===== src/rtl/conv_output_collector.sv =====
// conv_output_collector: receives the convolution core's result stream,
// buffers each result in a small FIFO together with its linear output-memory
// address, and writes it out over a valid/ready port. A layer is finished
// once every expected output has been either written or dropped.
//
// Handshake: a write transfers on any cycle where wr_valid && wr_ready.
// While wr_valid is high and wr_ready is low, wr_valid/wr_data/wr_addr hold.
// The input side has no ready: a result that cannot be buffered is dropped
// and flagged in the sticky overflow bit.
//
// Optional build macro CONV_OUTPUT_COLLECTOR_RELU_EN: when defined, negative
// results are clamped to zero before buffering. Undefined, data passes as-is.
module conv_output_collector #(
  parameter  int DATA_WIDTH         = 16,
  parameter  int FEATURE_MAP_WIDTH  = 128,
  parameter  int FEATURE_MAP_HEIGHT = 128,
  parameter  int OUTPUT_NB_CHANNELS = 64,
  parameter  int FIFO_DEPTH         = 4,
  localparam int TOTAL  = FEATURE_MAP_WIDTH * FEATURE_MAP_HEIGHT * OUTPUT_NB_CHANNELS,
  localparam int ADDR_W = $clog2(TOTAL),
  localparam int XW     = (FEATURE_MAP_WIDTH  > 1) ? $clog2(FEATURE_MAP_WIDTH)  : 1,
  localparam int YW     = (FEATURE_MAP_HEIGHT > 1) ? $clog2(FEATURE_MAP_HEIGHT) : 1,
  localparam int CW     = (OUTPUT_NB_CHANNELS > 1) ? $clog2(OUTPUT_NB_CHANNELS) : 1
) (
  input  logic                         clk,
  input  logic                         arst_n,
  input  logic                         start,
  input  logic signed [DATA_WIDTH-1:0] in_data,
  input  logic                         in_valid,
  input  logic [XW-1:0]                in_x,
  input  logic [YW-1:0]                in_y,
  input  logic [CW-1:0]                in_ch,
  output logic signed [DATA_WIDTH-1:0] wr_data,
  output logic [ADDR_W-1:0]            wr_addr,
  output logic                         wr_valid,
  input  logic                         wr_ready,
  output logic                         busy,
  output logic                         done,
  output logic                         overflow,
  output logic [ADDR_W:0]              count,
  output logic [1:0]                   dbg_state
);

  localparam int PW = $clog2(FIFO_DEPTH);
  localparam int EW = DATA_WIDTH + ADDR_W;

  localparam logic [XW:0]     X_LIM   = (XW+1)'(FEATURE_MAP_WIDTH);
  localparam logic [YW:0]     Y_LIM   = (YW+1)'(FEATURE_MAP_HEIGHT);
  localparam logic [CW:0]     C_LIM   = (CW+1)'(OUTPUT_NB_CHANNELS);
  localparam logic [PW:0]     OCC_MAX = (PW+1)'(FIFO_DEPTH);
  localparam logic [ADDR_W+1:0] SUM_TOTAL = (ADDR_W+2)'(TOTAL);

  typedef enum logic [1:0] {
    S_IDLE    = 2'd0,
    S_COLLECT = 2'd1,
    S_DONE    = 2'd2
  } state_t;

  state_t                r_state;
  logic                  r_busy;
  logic                  r_done;
  logic                  r_overflow;
  logic [ADDR_W:0]       r_count;
  logic [ADDR_W:0]       r_drops;
  logic [EW-1:0]         r_mem [FIFO_DEPTH];
  logic [PW-1:0]         r_wptr;
  logic [PW-1:0]         r_rptr;
  logic [PW:0]           r_occ;

  logic                  w_in_range;
  logic [ADDR_W-1:0]     w_addr;
  logic [DATA_WIDTH-1:0] w_data;
  logic                  w_empty;
  logic                  w_full;
  logic                  w_collect;
  logic                  w_pop;
  logic                  w_push;
  logic                  w_drop;
  logic [ADDR_W:0]       w_count_nxt;
  logic [ADDR_W:0]       w_drops_nxt;
  logic [PW:0]           w_occ_nxt;
  logic [ADDR_W+1:0]     w_sum_nxt;
  logic                  w_finish;

  // Tag range check and linear address (channel-major, then row, then column)
  assign w_in_range = ({1'b0, in_x} < X_LIM) && ({1'b0, in_y} < Y_LIM) &&
                      ({1'b0, in_ch} < C_LIM);
  assign w_addr = ADDR_W'(in_ch) * ADDR_W'(FEATURE_MAP_WIDTH * FEATURE_MAP_HEIGHT)
                + ADDR_W'(in_y) * ADDR_W'(FEATURE_MAP_WIDTH)
                + ADDR_W'(in_x);

`ifdef CONV_OUTPUT_COLLECTOR_RELU_EN
  assign w_data = in_data[DATA_WIDTH-1] ? '0 : in_data;
`else
  assign w_data = in_data;
`endif

  // A push is allowed into a full FIFO only when the head leaves in the same cycle
  assign w_empty   = (r_occ == '0);
  assign w_full    = (r_occ == OCC_MAX);
  assign w_collect = (r_state == S_COLLECT);
  assign w_pop     = !w_empty && wr_ready;
  assign w_push    = w_collect && in_valid && w_in_range && (!w_full || w_pop);
  assign w_drop    = w_collect && in_valid && !w_push;

  // Completion looks at next-cycle totals so the final pop can finish the layer
  assign w_count_nxt = r_count + (ADDR_W+1)'(w_pop);
  assign w_drops_nxt = r_drops + (ADDR_W+1)'(w_drop);
  assign w_occ_nxt   = r_occ + (PW+1)'(w_push) - (PW+1)'(w_pop);
  assign w_sum_nxt   = {1'b0, w_count_nxt} + {1'b0, w_drops_nxt};
  assign w_finish    = (w_sum_nxt == SUM_TOTAL) && (w_occ_nxt == '0);

  // Layer control FSM with registered busy/done
  always_ff @(posedge clk) begin
    if (!arst_n) begin
      r_state <= S_IDLE;
      r_busy  <= 1'b0;
      r_done  <= 1'b0;
    end else begin
      case (r_state)
        S_IDLE: begin
          r_done <= 1'b0;
          if (start) begin
            r_state <= S_COLLECT;
            r_busy  <= 1'b1;
          end
        end
        S_COLLECT: begin
          if (w_finish) begin
            r_state <= S_DONE;
            r_busy  <= 1'b0;
            r_done  <= 1'b1;
          end
        end
        S_DONE: begin
          r_state <= S_IDLE;
          r_done  <= 1'b0;
        end
        default: begin
          r_state <= S_IDLE;
          r_busy  <= 1'b0;
          r_done  <= 1'b0;
        end
      endcase
    end
  end

  // Per-layer write count, drop count and sticky overflow
  always_ff @(posedge clk) begin
    if (!arst_n) begin
      r_count    <= '0;
      r_drops    <= '0;
      r_overflow <= 1'b0;
    end else if ((r_state == S_IDLE) && start) begin
      r_count    <= '0;
      r_drops    <= '0;
      r_overflow <= 1'b0;
    end else begin
      r_count <= w_count_nxt;
      r_drops <= w_drops_nxt;
      if (w_drop) r_overflow <= 1'b1;
    end
  end

  // Result FIFO: entries are {address, data}; pointers wrap naturally
  always_ff @(posedge clk) begin
    if (!arst_n) begin
      for (int i = 0; i < FIFO_DEPTH; i++) r_mem[i] <= '0;
      r_wptr <= '0;
      r_rptr <= '0;
      r_occ  <= '0;
    end else begin
      if (w_push) begin
        r_mem[r_wptr] <= {w_addr, w_data};
        r_wptr        <= r_wptr + PW'(1);
      end
      if (w_pop) r_rptr <= r_rptr + PW'(1);
      r_occ <= w_occ_nxt;
    end
  end

  assign wr_valid  = !w_empty;
  assign wr_addr   = r_mem[r_rptr][EW-1:DATA_WIDTH];
  assign wr_data   = r_mem[r_rptr][DATA_WIDTH-1:0];
  assign busy      = r_busy;
  assign done      = r_done;
  assign overflow  = r_overflow;
  assign count     = r_count;
  assign dbg_state = r_state;

endmodule


===== config.mk =====
export PLATFORM = ihp-sg13g2
export DESIGN_NAME = conv_output_collector
export DESIGN_NICKNAME = d
export VERILOG_FILES = /design/src/rtl/conv_output_collector.sv
export SDC_FILE = /design/constraint.sdc
export NUM_CORES = 1
export LEC_CHECK = 0
export ABC_AREA = 1
export BUFFER_PORTS_ARGS = -buffer_cell sg13g2_buf_4
export CAP_MARGIN = 0
export CORE_UTILIZATION = 55
export CTS_BUF_LIST = sg13g2_buf_4 sg13g2_buf_8
export DETAILED_ROUTE_END_ITERATION = 16
export GPL_TIMING_DRIVEN = 0
export PLACE_DENSITY = 0.8
export SLEW_MARGIN = 20
export SYNTH_ARGS = -nofsm -noshare
export SYNTH_HDL_FRONTEND = slang
export SYNTH_SLANG_ARGS = --single-unit

===== constraint.sdc =====
create_clock -name clk -period 3.5 [get_ports clk]
set_clock_uncertainty 0.1 [all_clocks]
set_input_delay 0.875 -clock clk [delete_from_list [all_inputs] [get_ports clk]]
set_output_delay 0.875 -clock clk [all_outputs]
set_load 0.02 [all_outputs]

==> qor.yml <==
vias: 9634
drv_fanout: 1
final.fill_count: 1592
wire_per_inst_um: 23.11
metal3_length_um: 16370
syn2layout_area_growth_pct: 27.25
wl_metal2_um: 21860
syn_area_um2: 18880
multi_input_area_um2: 7786
grt_pass1_wl_um: 61920
final_core_util_pct: 71.65
design_area_um2: 24020
clock_sinks: 200
drt_iter0_drc: 569
cap_violations: 0
grt_busiest_layer: "Metal2"
arrival_ns: 3.38
dp_hpwl_um: 30540
min_period_over_period_pct: 94.37
timing_hold_violations_final: 0
post_synth.cell_area_avg_um2: 14.73
place_area_um2: 22250
ys_warn_count: 1
crit_path_start_kind: "input port"
dieArea_um2: 48520
io_pins: 104
synth_top_cell_by_area: "dfrbpq_1"
grt-ovfl-total: 0
grt_util_metal3_pct: 16.00
hp-class: "flop to flop"
routed_wl_um: 40650
diodes: 0
ys_seq_area_share_pct: 51.90
grt_util_metal4_pct: 0.3082
die_w_um: 220.3
p_total_mw: 5.599
cts_hold_buf: 0
postSynthCellCount: 1282
worst-path-max-fanout: 3
cts-root-buf: "buf_8"
grt_use_total_pct: 10.91
slew_headroom_pct: 87.86
regArea_um2: 9798
critPathBufInv: 4
status: "complete, but fails checks"
nNetsFinal: 1794
holdWs_ns: 0.1905
endpoint_kind: "flop"
synth.distinct_cells: 28
antenna_left: 0
core_um2: 33530
avgViaCountPerCell: 5.477
max_freq_mhz: 302.8
dp_worst_setup_slack_ns: -0.6512
gr-usage-metal2_pct: 28.72
critPathTopFamily: "simple AND/OR/NAND/NOR gates"
critPathMaxStageDelay_ns: 0.19
cpMaxStageDelayCell: "nand4_1"
path_class: "input port to flop"
dr.pass1.iters: 5
cts_buffers: 49
violations: "fanout limit"
htree_levels: 5
drive_gt1_share_pct: 11.82
clockBufferDepth: 3
clk_latency_ns: 0.31
synth_top_area_share_pct: 51.90
tap_cells: 0
drc: 0
wl_metal4_um: 2348
rows: 48
setup_violations: 0
start_util_pct: 56.30
leakage_nw: 731.4
antenna_found_initial: 0
peakVddDrop_v: 0.004754
period_minus_slack_ns: 3.303
required_ns: 3.58
p_per_area_nw_per_um2: 233.1
first_global_vias: 9453
die_h_um: 220.3
synth_seq_cells: 200
crit_path_frequent_cell: "nand2_1"
finalWeightedCongestion: 0.4956
grt_max_degree: 17
portBuffers: 102
synthTopCellsByArea: "dfrbpq_1, nand2_1, o21ai_1"
clk_transition_reported_paths_ns: 0.03
drv_slew: 0
ys.flop_type: "dfrbpq_1"
tightestPinTransition_ns: 0.3044
fin_ws_ns: 0.1971
cts_tree: "built"
==> where the power goes <==
part	total (mW)	switching, mW	internal [mW]
clock	1.68	0.647	1.03
sequential	3.18	0.0219	3.16
combinational	0.736	0.475	0.261
total	5.60	1.14	4.45
==> synthesized netlist by cell type, types with 21 or more instances <==
| master | number |
|---|---|
| xnor2_1 | 31 |
| nor2_1 | 125 |
| buf_1 | 60 |
| inv_1 | 172 |
| o21ai_1 | 116 |
| nand2b_1 | 21 |
| nand3_1 | 30 |
| a22oi_1 | 37 |
| mux2_1 | 36 |
| nand2_1 | 290 |
| dfrbpq_1 | 200 |
| a21oi_1 | 90 |
==> layout by cell type (no fill, tap or decap), types with 6 or more instances in the layout <==
| cell | n |
|---|---|
| dfrbpq_1 | 200 |
| a22oi_1 | 37 |
| mux2_1 | 36 |
| xnor2_1 | 31 |
| xor2_1 | 12 |
| buf_1 | 174 |
| o21ai_1 | 116 |
| nor2_1 | 118 |
| nor3_1 | 8 |
| nor3_2 | 11 |
| a21oi_1 | 88 |
| nor2_2 | 11 |
| buf_8 | 51 |
| tiehi | 200 |
| nand3_1 | 30 |
| nand2_1 | 279 |
| buf_4 | 103 |
| nand4_1 | 8 |
| nor2b_1 | 8 |
| inv_1 | 179 |
| and2_1 | 6 |
| nand2_2 | 18 |
| nand2b_1 | 19 |
==> per-stage QoR <==
step | cells | TNS [ns]
floorplan | 1481 | 0
global placement | 1583 | -1.967
detailed placement | 1645 | -2.586
CTS | 1719 | 0
global route | 1759 | -0.1487
finish | 1759 | 0
==> final timing paths <==
kind / from / end / cells after the start / slack, ns
worst max-delay path: in_valid / dbg_state[0]$_SDFFE_PN0P_ / 25 / 0.20
worst min-delay path: r_mem[2][7]$_SDFFCE_PN0P_ / r_mem[2][7]$_SDFFCE_PN0P_ / 2 / 0.19
worst max register to register: r_occ[1]$_SDFF_PN0_ / dbg_state[0]$_SDFFE_PN0P_ / 24 / 0.54
worst min register to register: r_mem[2][7]$_SDFFCE_PN0P_ / r_mem[2][7]$_SDFFCE_PN0P_ / 2 / 0.19
==> worst register-to-register path, delay by kind of cell, from the launching register on <==
family / cells / stage delay (ns)
DFF: 1 / 0.22
xor gates and xnor gates: 1 / 0.18
AOI/OAI and AO/OA: 1 / 0.05
buffers and inverters: 2 / 0.22
and+or+nand+nor: 20 / 2.08
==> timing repair <==
item	in CTS	in global routing
endpoints found under the setup margin	4	4
setup buffers	17	41
endpoints found under the hold margin	0	0
pin swaps	11	26
resized for setup	1	31
==> flip-flops by register name, indices dropped and copies added (netlist names), 2 cells and up, named ones only <==
| register | flops |
|---|---|
| r_drops | 21 |
| dbg_state | 2 |
| r_occ | 3 |
| r_mem | 144 |
| count | 21 |
| r_rptr | 2 |
| r_wptr | 2 |
==> cell type report <==
type                            instances  share of cell area [%]
Clock buffer                           49                   4.811
Sequential cell                       200                   40.79
Inverter                              174                   3.980
Clock inverter                          8                  0.1813
Buffer                                 61                   1.896
Tie cell                              200                   6.042
Multi-Input combinational cell        846                   32.41
Timing Repair Buffer                  221                   9.894
==> cells by family after synthesis <==
| group | count (synthesis) | synth area share (%) |
|---|---|---|
| compound gates | 247 | 12.33 |
| buf+inv | 235 | 7.439 |
| xor+xnor | 43 | 3.306 |
| flops | 200 | 51.90 |
| mux | 36 | 3.460 |
| other cells | 1 | 0.03845 |
| simple gates | 520 | 21.52 |
==> metal layers <==
metal | up-vias | part of all wire, %
Metal2 | 4269 | 54
Metal1 | 4990 | -
Metal3 | 362 | 40
Metal5 | - | 0.18
Metal4 | 13 | 5.8
No activity file was read; power rests on OpenSTA's default activity.
